--- config.mk ---
export PLATFORM = ihp-sg13g2
export DESIGN_NAME = dram_timing_ctrl_flat
export DESIGN_NICKNAME = d
export VERILOG_FILES = /design/src/rtl/dram_pkg.sv /design/src/rtl/timing_signals_if.sv /design/src/rtl/refresh_timer.sv /design/src/rtl/dram_timing_ctrl.sv /design/src/flat_wrapper.sv
export SDC_FILE = /design/constraint.sdc
export NUM_CORES = 1
export LEC_CHECK = 0
export BUFFER_PORTS_ARGS = -buffer_cell sg13g2_buf_2
export CORE_ASPECT_RATIO = 0.5
export CORE_MARGIN = 20
export CORE_UTILIZATION = 35
export DETAILED_ROUTE_END_ITERATION = 10
export SLEW_MARGIN = 20
export SYNTH_ARGS = -nofsm -noshare
export SYNTH_HDL_FRONTEND = slang
export SYNTH_SLANG_ARGS = --single-unit
export TNS_END_PERCENT = 5
--- constraint.sdc ---
create_clock -name CLK -period 1.45 [get_ports CLK]
set_input_delay 0 -clock CLK [delete_from_list [all_inputs] [get_ports CLK]]
set_output_delay 0 -clock CLK [all_outputs]
set_load 0.03 [all_outputs]
--- src/rtl/dram_pkg.sv ---
// Shared types and default timing values for the DRAM command timing block.
// Holds the window FSM state encoding, default T_* cycle counts and the counter width.
// No ports; imported by dram_timing_ctrl.
package dram_pkg;

  localparam int CNT_W = 16;

  localparam int DEF_T_RCD   = 4;
  localparam int DEF_T_CWL   = 5;
  localparam int DEF_T_RL    = 6;
  localparam int DEF_T_BURST = 4;
  localparam int DEF_T_WR    = 6;
  localparam int DEF_T_RP    = 4;
  localparam int DEF_T_RFC   = 32;
  localparam int DEF_T_REFI  = 1560;

  typedef enum logic [2:0] {
    IDLE    = 3'd0,
    ACT     = 3'd1,
    WR      = 3'd2,
    WR_WAIT = 3'd3,
    RD      = 3'd4,
    PRE     = 3'd5,
    REF     = 3'd6
  } timing_state_t;

endpackage

--- src/rtl/timing_signals_if.sv ---
// Bundle of timing handshakes between the timing controller and its consumers.
// timing_ctrl modport: producer drives every signal; consumer modport observes them.
// All signals are single-bit, registered (clear is a combinational OR of the dones).
interface timing_signals_if;
  logic tACT_done;
  logic tWR_done;
  logic tRD_done;
  logic tPRE_done;
  logic tREF_done;
  logic tWRITE_WAIT_done;
  logic rf_req;
  logic wr_en;
  logic rd_en;
  logic clear;

  modport timing_ctrl (
    output tACT_done, tWR_done, tRD_done, tPRE_done, tREF_done,
           tWRITE_WAIT_done, rf_req, wr_en, rd_en, clear
  );

  modport consumer (
    input tACT_done, tWR_done, tRD_done, tPRE_done, tREF_done,
          tWRITE_WAIT_done, rf_req, wr_en, rd_en, clear
  );
endinterface

--- src/rtl/refresh_timer.sv ---
// Periodic refresh request generator: counts T_REFI cycles then raises rf_req.
// Ports: clk, rst (sync active-high), ref_ack (REF accepted this cycle), rf_req (level).
// rf_req holds until ref_ack; the interval counter freezes while a request is pending.
module refresh_timer #(
  parameter int T_REFI = dram_pkg::DEF_T_REFI,
  parameter int CNT_W  = dram_pkg::CNT_W
) (
  input  logic clk,
  input  logic rst,
  input  logic ref_ack,
  output logic rf_req
);

  localparam logic [CNT_W-1:0] LAST = CNT_W'(T_REFI - 1);

  logic [CNT_W-1:0] intervalCnt;

  always_ff @(posedge clk) begin
    if (rst) begin
      intervalCnt <= '0;
      rf_req      <= 1'b0;
    end else if (ref_ack) begin
      // A refresh (early or requested) restarts the interval from zero.
      intervalCnt <= '0;
      rf_req      <= 1'b0;
    end else if (!rf_req) begin
      if (intervalCnt == LAST) begin
        rf_req <= 1'b1;
      end else begin
        intervalCnt <= intervalCnt + CNT_W'(1);
      end
    end
  end

endmodule

--- src/rtl/dram_timing_ctrl.sv ---
// Times each DRAM command window and pulses the matching *_done one cycle at its end;
// also generates wr_en/rd_en burst windows, clear, busy and the periodic rf_req.
// Ports: CLK, RST (sync active-high), cmd_act/wr/rd/pre/ref strobes, tif (timing_ctrl
// modport), busy, timing_err (only when DRAM_TIMING_ERR_EN is defined).
module dram_timing_ctrl #(
  parameter int T_RCD   = dram_pkg::DEF_T_RCD,
  parameter int T_CWL   = dram_pkg::DEF_T_CWL,
  parameter int T_RL    = dram_pkg::DEF_T_RL,
  parameter int T_BURST = dram_pkg::DEF_T_BURST,
  parameter int T_WR    = dram_pkg::DEF_T_WR,
  parameter int T_RP    = dram_pkg::DEF_T_RP,
  parameter int T_RFC   = dram_pkg::DEF_T_RFC,
  parameter int T_REFI  = dram_pkg::DEF_T_REFI,
  parameter int CNT_W   = dram_pkg::CNT_W
) (
  input  logic CLK,
  input  logic RST,
  input  logic cmd_act,
  input  logic cmd_wr,
  input  logic cmd_rd,
  input  logic cmd_pre,
  input  logic cmd_ref,
  timing_signals_if.timing_ctrl tif,
  output logic busy
`ifdef DRAM_TIMING_ERR_EN
  ,
  output logic timing_err
`endif
);

  import dram_pkg::*;

  // Window loads are T-1 so that done lands exactly T cycles after acceptance.
  localparam logic [CNT_W-1:0] LD_ACT = CNT_W'(T_RCD - 1);
  localparam logic [CNT_W-1:0] LD_WR  = CNT_W'(T_CWL + T_BURST - 1);
  localparam logic [CNT_W-1:0] LD_WW  = CNT_W'(T_WR - 1);
  localparam logic [CNT_W-1:0] LD_RD  = CNT_W'(T_RL + T_BURST - 1);
  localparam logic [CNT_W-1:0] LD_PRE = CNT_W'(T_RP - 1);
  localparam logic [CNT_W-1:0] LD_REF = CNT_W'(T_RFC - 1);
  localparam logic [CNT_W-1:0] LD_BST = CNT_W'(T_BURST - 1);
  // In WR/RD the window counter reads T_BURST exactly one cycle before data starts.
  localparam logic [CNT_W-1:0] BURST_MARK = CNT_W'(T_BURST);

  timing_state_t state, nextState;
  logic [CNT_W-1:0] winCnt, nextWinCnt;
  logic [CNT_W-1:0] burstCnt, nextBurstCnt;
  logic actDone, wrDone, rdDone, preDone, refDone, wwDone;
  logic nextActDone, nextWrDone, nextRdDone, nextPreDone, nextRefDone, nextWwDone;
  logic wrEn, rdEn, nextWrEn, nextRdEn;
  logic refAck;

  assign refAck = (state == IDLE) && cmd_ref;

  always_ff @(posedge CLK) begin
    if (RST) begin
      state    <= IDLE;
      winCnt   <= '0;
      burstCnt <= '0;
      actDone  <= 1'b0;
      wrDone   <= 1'b0;
      rdDone   <= 1'b0;
      preDone  <= 1'b0;
      refDone  <= 1'b0;
      wwDone   <= 1'b0;
      wrEn     <= 1'b0;
      rdEn     <= 1'b0;
    end else begin
      state    <= nextState;
      winCnt   <= nextWinCnt;
      burstCnt <= nextBurstCnt;
      actDone  <= nextActDone;
      wrDone   <= nextWrDone;
      rdDone   <= nextRdDone;
      preDone  <= nextPreDone;
      refDone  <= nextRefDone;
      wwDone   <= nextWwDone;
      wrEn     <= nextWrEn;
      rdEn     <= nextRdEn;
    end
  end

  // Window FSM: counter saturates at zero; the done flag is raised the cycle after
  // the counter reaches zero and the FSM leaves the state one cycle after that.
  always_comb begin
    nextState   = state;
    nextWinCnt  = (winCnt != '0) ? (winCnt - CNT_W'(1)) : '0;
    nextActDone = 1'b0;
    nextWrDone  = 1'b0;
    nextRdDone  = 1'b0;
    nextPreDone = 1'b0;
    nextRefDone = 1'b0;
    nextWwDone  = 1'b0;
    case (state)
      IDLE: begin
        if (cmd_ref) begin
          nextState  = REF;
          nextWinCnt = LD_REF;
        end else if (cmd_pre) begin
          nextState  = PRE;
          nextWinCnt = LD_PRE;
        end else if (cmd_act) begin
          nextState  = ACT;
          nextWinCnt = LD_ACT;
        end else if (cmd_wr) begin
          nextState  = WR;
          nextWinCnt = LD_WR;
        end else if (cmd_rd) begin
          nextState  = RD;
          nextWinCnt = LD_RD;
        end
      end
      ACT: begin
        if (actDone) nextState = IDLE;
        else if (winCnt == '0) nextActDone = 1'b1;
      end
      PRE: begin
        if (preDone) nextState = IDLE;
        else if (winCnt == '0) nextPreDone = 1'b1;
      end
      REF: begin
        if (refDone) nextState = IDLE;
        else if (winCnt == '0) nextRefDone = 1'b1;
      end
      RD: begin
        if (rdDone) nextState = IDLE;
        else if (winCnt == '0) nextRdDone = 1'b1;
      end
      WR: begin
        // Recovery is timed from the tWR_done cycle, so the counter is reloaded
        // while still in WR; with T_WR=1 recovery completes on entry to WR_WAIT.
        if (wrDone) begin
          nextState = WR_WAIT;
          if (winCnt == '0) nextWwDone = 1'b1;
        end else if (winCnt == '0) begin
          nextWrDone = 1'b1;
          nextWinCnt = LD_WW;
        end
      end
      WR_WAIT: begin
        if (wwDone) nextState = IDLE;
        else if (winCnt == '0) nextWwDone = 1'b1;
      end
      default: nextState = IDLE;
    endcase
  end

  // Burst windows: opened from the window counter, length counted by burstCnt.
  always_comb begin
    nextBurstCnt = burstCnt;
    nextWrEn     = wrEn;
    nextRdEn     = rdEn;
    if (wrEn || rdEn) begin
      if (burstCnt == '0) begin
        nextWrEn = 1'b0;
        nextRdEn = 1'b0;
      end else begin
        nextBurstCnt = burstCnt - CNT_W'(1);
      end
    end else if ((state == WR) && !wrDone && (winCnt == BURST_MARK)) begin
      // !wrDone keeps the recovery reload from reopening the write burst.
      nextWrEn     = 1'b1;
      nextBurstCnt = LD_BST;
    end else if ((state == RD) && (winCnt == BURST_MARK)) begin
      nextRdEn     = 1'b1;
      nextBurstCnt = LD_BST;
    end
  end

  refresh_timer #(
    .T_REFI (T_REFI),
    .CNT_W  (CNT_W)
  ) uRefresh (
    .clk     (CLK),
    .rst     (RST),
    .ref_ack (refAck),
    .rf_req  (tif.rf_req)
  );

  assign tif.tACT_done        = actDone;
  assign tif.tWR_done         = wrDone;
  assign tif.tRD_done         = rdDone;
  assign tif.tPRE_done        = preDone;
  assign tif.tREF_done        = refDone;
  assign tif.tWRITE_WAIT_done = wwDone;
  assign tif.wr_en            = wrEn;
  assign tif.rd_en            = rdEn;
  assign tif.clear            = actDone | wrDone | rdDone | preDone | refDone | wwDone;
  assign busy                 = (state != IDLE);

`ifdef DRAM_TIMING_ERR_EN
  logic [4:0] strobes;
  assign strobes = {cmd_ref, cmd_pre, cmd_act, cmd_wr, cmd_rd};

  always_ff @(posedge CLK) begin
    if (RST) begin
      timing_err <= 1'b0;
    end else if (((strobes != '0) && busy) || ($countones(strobes) > 1)) begin
      timing_err <= 1'b1;
    end
  end
`endif

endmodule

--- src/flat_wrapper.sv ---
// flat-port wrapper written by rule: the top's interface ports become plain ports
module dram_timing_ctrl_flat import dram_pkg::*;
#(
  parameter int T_RCD   = dram_pkg::DEF_T_RCD,
  parameter int T_CWL   = dram_pkg::DEF_T_CWL,
  parameter int T_RL    = dram_pkg::DEF_T_RL,
  parameter int T_BURST = dram_pkg::DEF_T_BURST,
  parameter int T_WR    = dram_pkg::DEF_T_WR,
  parameter int T_RP    = dram_pkg::DEF_T_RP,
  parameter int T_RFC   = dram_pkg::DEF_T_RFC,
  parameter int T_REFI  = dram_pkg::DEF_T_REFI,
  parameter int CNT_W   = dram_pkg::CNT_W
)
  (CLK, RST, cmd_act, cmd_wr, cmd_rd, cmd_pre, cmd_ref, busy, tif_tACT_done, tif_tWR_done, tif_tRD_done, tif_tPRE_done, tif_tREF_done, tif_tWRITE_WAIT_done, tif_rf_req, tif_wr_en, tif_rd_en, tif_clear);
  timing_signals_if tif_i ();
  input  logic CLK;
  input  logic RST;
  input  logic cmd_act;
  input  logic cmd_wr;
  input  logic cmd_rd;
  input  logic cmd_pre;
  input  logic cmd_ref;
  output logic busy;
  output wire logic [$bits(tif_i.tACT_done)-1:0] tif_tACT_done;
  output wire logic [$bits(tif_i.tWR_done)-1:0] tif_tWR_done;
  output wire logic [$bits(tif_i.tRD_done)-1:0] tif_tRD_done;
  output wire logic [$bits(tif_i.tPRE_done)-1:0] tif_tPRE_done;
  output wire logic [$bits(tif_i.tREF_done)-1:0] tif_tREF_done;
  output wire logic [$bits(tif_i.tWRITE_WAIT_done)-1:0] tif_tWRITE_WAIT_done;
  output wire logic [$bits(tif_i.rf_req)-1:0] tif_rf_req;
  output wire logic [$bits(tif_i.wr_en)-1:0] tif_wr_en;
  output wire logic [$bits(tif_i.rd_en)-1:0] tif_rd_en;
  output wire logic [$bits(tif_i.clear)-1:0] tif_clear;
  assign tif_tACT_done = tif_i.tACT_done;
  assign tif_tWR_done = tif_i.tWR_done;
  assign tif_tRD_done = tif_i.tRD_done;
  assign tif_tPRE_done = tif_i.tPRE_done;
  assign tif_tREF_done = tif_i.tREF_done;
  assign tif_tWRITE_WAIT_done = tif_i.tWRITE_WAIT_done;
  assign tif_rf_req = tif_i.rf_req;
  assign tif_wr_en = tif_i.wr_en;
  assign tif_rd_en = tif_i.rd_en;
  assign tif_clear = tif_i.clear;
  dram_timing_ctrl #(.T_RCD(T_RCD), .T_CWL(T_CWL), .T_RL(T_RL), .T_BURST(T_BURST), .T_WR(T_WR), .T_RP(T_RP), .T_RFC(T_RFC), .T_REFI(T_REFI), .CNT_W(CNT_W)) u_core (.CLK(CLK), .RST(RST), .cmd_act(cmd_act), .cmd_wr(cmd_wr), .cmd_rd(cmd_rd), .cmd_pre(cmd_pre), .cmd_ref(cmd_ref), .tif(tif_i), .busy(busy));
endmodule
# Word level (Yosys, flattened, before mapping)

Index checks and enable logic that the tools add are counted.

Multiplexer cells: 37
Bitwise logic cells: 12
Add/subtract/negate cells: 3
Reductions and logical operators: 25
Equality and inequality tests: 18

Operator list:

| kind                    | number |
|---|---|
| $mux W16                | 12 |
| $mux W3                 | 11 |
| $logic_not A16 Y1       | 2 |
| $pmux W16 S2            | 1 |
| $sub A16 B1 Y16 const B | 2 |
| $pmux W3 S7             | 1 |
| $add A16 B1 Y16 const B | 1 |
| $eq A16 B11 Y1 const B  | 1 |
| $eq A16 B3 Y1 const B   | 1 |
| $reduce_bool A16 Y1     | 1 |
| $reduce_or A3 Y1        | 5 |
| $ne A2 B1 Y1 const B    | 7 |
| $mux W1                 | 11 |
| $eq A3 B3 Y1 const B    | 3 |
| $not A1 Y1              | 7 |
| $reduce_and A7 Y1       | 1 |
| $eq A3 B2 Y1 const B    | 2 |
| $ne A6 B6 Y1 const B    | 1 |
| $reduce_and A2 Y1       | 3 |
| $reduce_bool A3 Y1      | 2 |
| $or A1 B1 Y1            | 5 |
| $logic_and A1 B1 Y1     | 4 |
| $ne A2 B2 Y1 const B    | 2 |
| $reduce_bool A2 Y1      | 2 |
| 7 further kinds         | 7 |

Register bits: 60
Bits of input ports: 7
Output and inout bits: 11
Word-level logic and storage cells: 108

# Logic depth before layout (Yosys ltp)

Depth after elaboration: 8
Depth in mapped cells: 6
Depth with buffers taken out: 5

# Modules after synthesis

From an unflattened synthesis, not the netlist that was laid out.

Cell total of the unflattened synthesis: 375
Area, all modules: 6058.1 um^2

Modules (own cells, without submodules):

| module           | times used | sequential area each (um^2) | area an instance (um^2) | cells each |
|---|---|---|---|---|
| dram_timing_ctrl | 1          | 2106.5                      | 4441.4                  | 280 |
| refresh_timer    | 1          | 832.8                       | 1616.6                  | 95 |

# Worst setup path after synthesis

Ideal clock, no wire load.

Kind: flip-flop to flip-flop
From: reg u_core.winCnt[4]
To: reg u_core.burstCnt[10]
Clock period less this slack: 1.271 ns
Library setup time: 0.122 ns
Path slack: 0.179 ns
Data arrival time: 1.149 ns
Stages on the path, launching flop included: 7
Path buffers: 1
Cells stage by stage: dfrbpq_1 -> nor4_2 -> nand4_1 -> or4_1 -> buf_4 -> a221oi_1 -> o21ai_1

Longest elaborated chain between the ends: 4
Elaborated cells between the ends (all ways): 7

RTL lines:

| item                                                     | RTL line                                         | RTL |
|---|---|---|
| start: declaration                                       | dram_timing_ctrl.sv:45                           | `logic [CNT_W-1:0] winCnt, nextWinCnt;` |
| start signal: assignment                                 | dram_timing_ctrl.sv:69                           | `winCnt <= nextWinCnt;` |
| $eq A16 B3 Y1 (*)                                        | dram_timing_ctrl.sv:159, dram_timing_ctrl.sv:163 |  |
| $logic_and A1 B1 Y1, on equally long branches            | dram_timing_ctrl.sv:163, dram_timing_ctrl.sv:159 |  |
| $reduce_bool A3 Y1 (no line) or $mux W16 (tied branches) | n/a                                              |  |
| $reduce_and A2 Y1 (no line) or $mux W16 (tied branches)  | n/a                                              |  |
| end signal: assignment                                   | dram_timing_ctrl.sv:70                           | `burstCnt <= nextBurstCnt;` |
| end: declaration                                         | dram_timing_ctrl.sv:46                           | `logic [CNT_W-1:0] burstCnt, nextBurstCnt;` |

Mark *: on every way between the ends. The rest lies on a longest branch, timed or not.
A chain may end at the register's enable or synchronous reset.

# Worst setup path in the final report

From: reg u_core.winCnt[4]
To: reg u_core.burstCnt[7]

The elaborated chain is that of the path after synthesis.

==> results.py <==
metrics = {
    "worst_setup_path": {
        "critPathKind": "reg -> reg",
        "cp_max_fo": 7,
        "startpoint_type": "flop",
        "crit_arrival_ns": 1.51,
        "crit_path_start": "u_core.winCnt[4]",
        "crit_required_ns": 1.62,
        "end_kind": "flop",
        "reg2reg_from": "u_core.winCnt[4]",
    },
    "sta": {
        "drv_fanout": 1,
        "fin_setup_tns_ns": 0,
        "slew_headroom": 0.857,
        "drv_slew": 0,
        "final_hold_viol_count": 0,
        "grt_setup_unrepaired": "no",
        "setup_violations": 0,
        "tightest_slew_ns": 0.359,
        "fmax_mhz": 743,
        "finalClockSkew_ns": 0.00818,
        "timing.final.crit_share": 0.928,
        "min_period_ns": 1.35,
    },
    "routing": {
        "dr.pass1.iters": 4,
        "drc": 0,
        "first_iter_violations": 98,
        "vias": 2917,
        "routedWlPerCell_um": 19.6,
        "wl_um": 10100,
        "vias_per_cell": 5.69,
        "postRouteAntennaNets": 0,
    },
    "clock_network": {
        "clk_pin_slew_ns": 0.03,
        "clock_latency_ns": 0.29,
        "cts_resized": 0,
        "cts_tree": "done",
        "clock_sinks": 60,
        "clk_path_buf_depth": 2,
        "root_buffer": "buf_8",
        "cts_htree_levels": 4,
        "cts_inserted_buffers": 17,
    },
    "run_status": {
        "violations": "fanout limit",
        "status": "finished, violations left",
    },
    "global_routing": {
        "overflow": 0,
        "grt_max_degree": 17,
        "antenna_found_initial": 0,
        "grt_pass1_wl_um": 16400,
        "grt_pass1_vias": 2906,
        "track_usage": 0.0464,
    },
    "power": {
        "power_leakage_uw": 0.625,
        "power.density_mw_per_mm2": 874,
        "ir_drop_mv": 19.0,
    },
    "layout": {
        "antenna_cells": 0,
        "most-common-layout-cells": "dfrbpq_1, tiehi, nor2_1",
        "nNetsFinal": 518,
        "final_core_util": 0.452,
        "drive_gt1_frac": 0.0838,
        "nFillCells": 1003,
        "syn_to_final_growth_pct": 24.9,
    },
    "placed_design": {
        "io_buffers": 17,
        "place_hpwl_um": 7450,
        "place_congestion": 0.453,
    },
    "synthesis": {
        "synth-compound-area-share": 0.128,
        "synthXorXnorAreaFrac": 0.0498,
        "synth.distinct_cells": 33,
        "synthMuxAreaShare": 0.00889,
        "synth_simple_gate_area_share": 0.293,
        "synth_comb_area_leader": "simple AND/OR/NAND/NOR gates",
        "synth-seq-cells": 60,
        "syn_inst": 395,
        "synth_area_per_cell_um2": 15.5,
        "yosysSeqAreaShare": 0.480,
        "synth_top_area_share": 0.480,
        "yosys.area.top_type": "dfrbpq_1",
        "synth_area_mm2": 0.00613,
        "yosysWarningCount": 1,
        "synth_area_leaders": "dfrbpq_1, nor2_1, o21ai_1",
    },
    "hold_path": {
        "worstHoldStart": "cmd_wr",
        "holdCritPathClass": "in -> reg",
    },
    "floorplanning": {
        "coreArea_mm2": 0.0169,
        "num_tap_cells": 0,
        "die_h_um": 134,
        "die_x_um": 227,
        "rows": 24,
        "dieArea_mm2": 0.0303,
        "io-pin-count": 18,
        "initial_core_util": 0.362,
    },
    "flow_run": {
        "cap_violations": 0,
    },
}
cells by family after synthesis:
| logic type | Yosys count |
|---|---|
| muxes | 3 |
| buffers and inverters | 37 |
| DFF | 60 |
| and+or+nand+nor | 194 |
| xor gates and xnor gates | 21 |
| AOI/OAI and AO/OA | 79 |
| other | 1 |
path summary, 6_finish.rpt:
path                                           end  slack [ns]  cells past startpoint
worst max-delay path            u_core.burstCnt[7]        0.10                      7
worst min-delay path               u_core.state[2]        0.02                      4
worst max register to register  u_core.burstCnt[7]        0.10                      7
worst min register to register   u_core.winCnt[15]        0.28                      1
flip-flops by register name, summed over array words and instances (netlist names):
register	count
u_core.uRefresh.rf_req	1
u_core.tif.tRD_done	1
u_core.tif.tACT_done	1
u_core.tif.rd_en	1
u_core.winCnt	16
u_core.burstCnt	16
u_core.tif.tWRITE_WAIT_done	1
u_core.tif.wr_en	1
u_core.tif.tWR_done	1
u_core.tif.tPRE_done	1
u_core.state	3
u_core.uRefresh.intervalCnt	16
u_core.tif.tREF_done	1
cell type report:
type | instances | area [µm²] | share of cell area
flip-flops and latches | 60 | 2940 | 0.384
multi-input cells | 297 | 2940 | 0.384
repair buffers | 54 | 452 | 0.0590
clock inverters | 4 | 21.8 | 0.00285
inverters | 21 | 114 | 0.0149
tie cells | 60 | 435 | 0.0569
clock buffers | 17 | 749 | 0.0979
metal layers:
layer	wire length, µm	vias to the layer above	global-route usage
Metal1	-	1608	-
Metal2	5490	1270	0.117
Metal3	4360	39	0.0740
Metal4	201	0	0
Metal5	0	-	0
cells in the mapped netlist, drive strengths merged:
library cell / instances
o21ai: 34
nand2: 22
and3: 1
nor3: 19
and2: 5
or2: 6
a21oi: 28
xor2: 12
tiehi: 1
dfrbpq: 60
a21o: 4
nor4: 16
xnor2: 9
or4: 6
nand3: 19
mux2: 3
a22oi: 5
nand4: 10
a221oi: 8
inv: 21
nand2b: 15
nor2b: 12
or3: 4
and4: 2
nor2: 51
nand3b: 6
buf: 16
timing repair:
action	in CTS	in global routing
setup buffers	0	2
hold buffers	1	0
endpoints found under the setup margin	0	2
hold endpoints to repair	2	0
report_power, final:
group | internal (µW) | switching [µW]
combinational | 683 | 1010
sequential | 2570 | 149
clock | 1660 | 623
total | 4900 | 1780
critical path, stage by stage (launching register included):
cell and delay, ns:
dfrbpq_1 0.21, nor4_2 0.20, nand4_1 0.18, or4_1 0.26, buf_2 0.13, buf_1 0.09, a21oi_1 0.08, o21ai_1 0.07
per-stage QoR:
step / power, µW / std cells / cell area, µm² / setup slack (ns) / hold slack, ns
final: 6690 / 513 / 7650 / 0.104 / 0.0186
after global routing: 7020 / 513 / 7650 / 0.0105 / 0.0329
after floorplan: 3930 / 454 / 6550 / 0.179 / 0.142
after CTS: 6730 / 511 / 7640 / 0.0939 / 0.000764
after detailed placement: 4410 / 489 / 6850 / 0.117 / 0.194
after global placement: 4400 / 489 / 6850 / 0.143 / 0.195
Power figures use the tool's default switching activity.
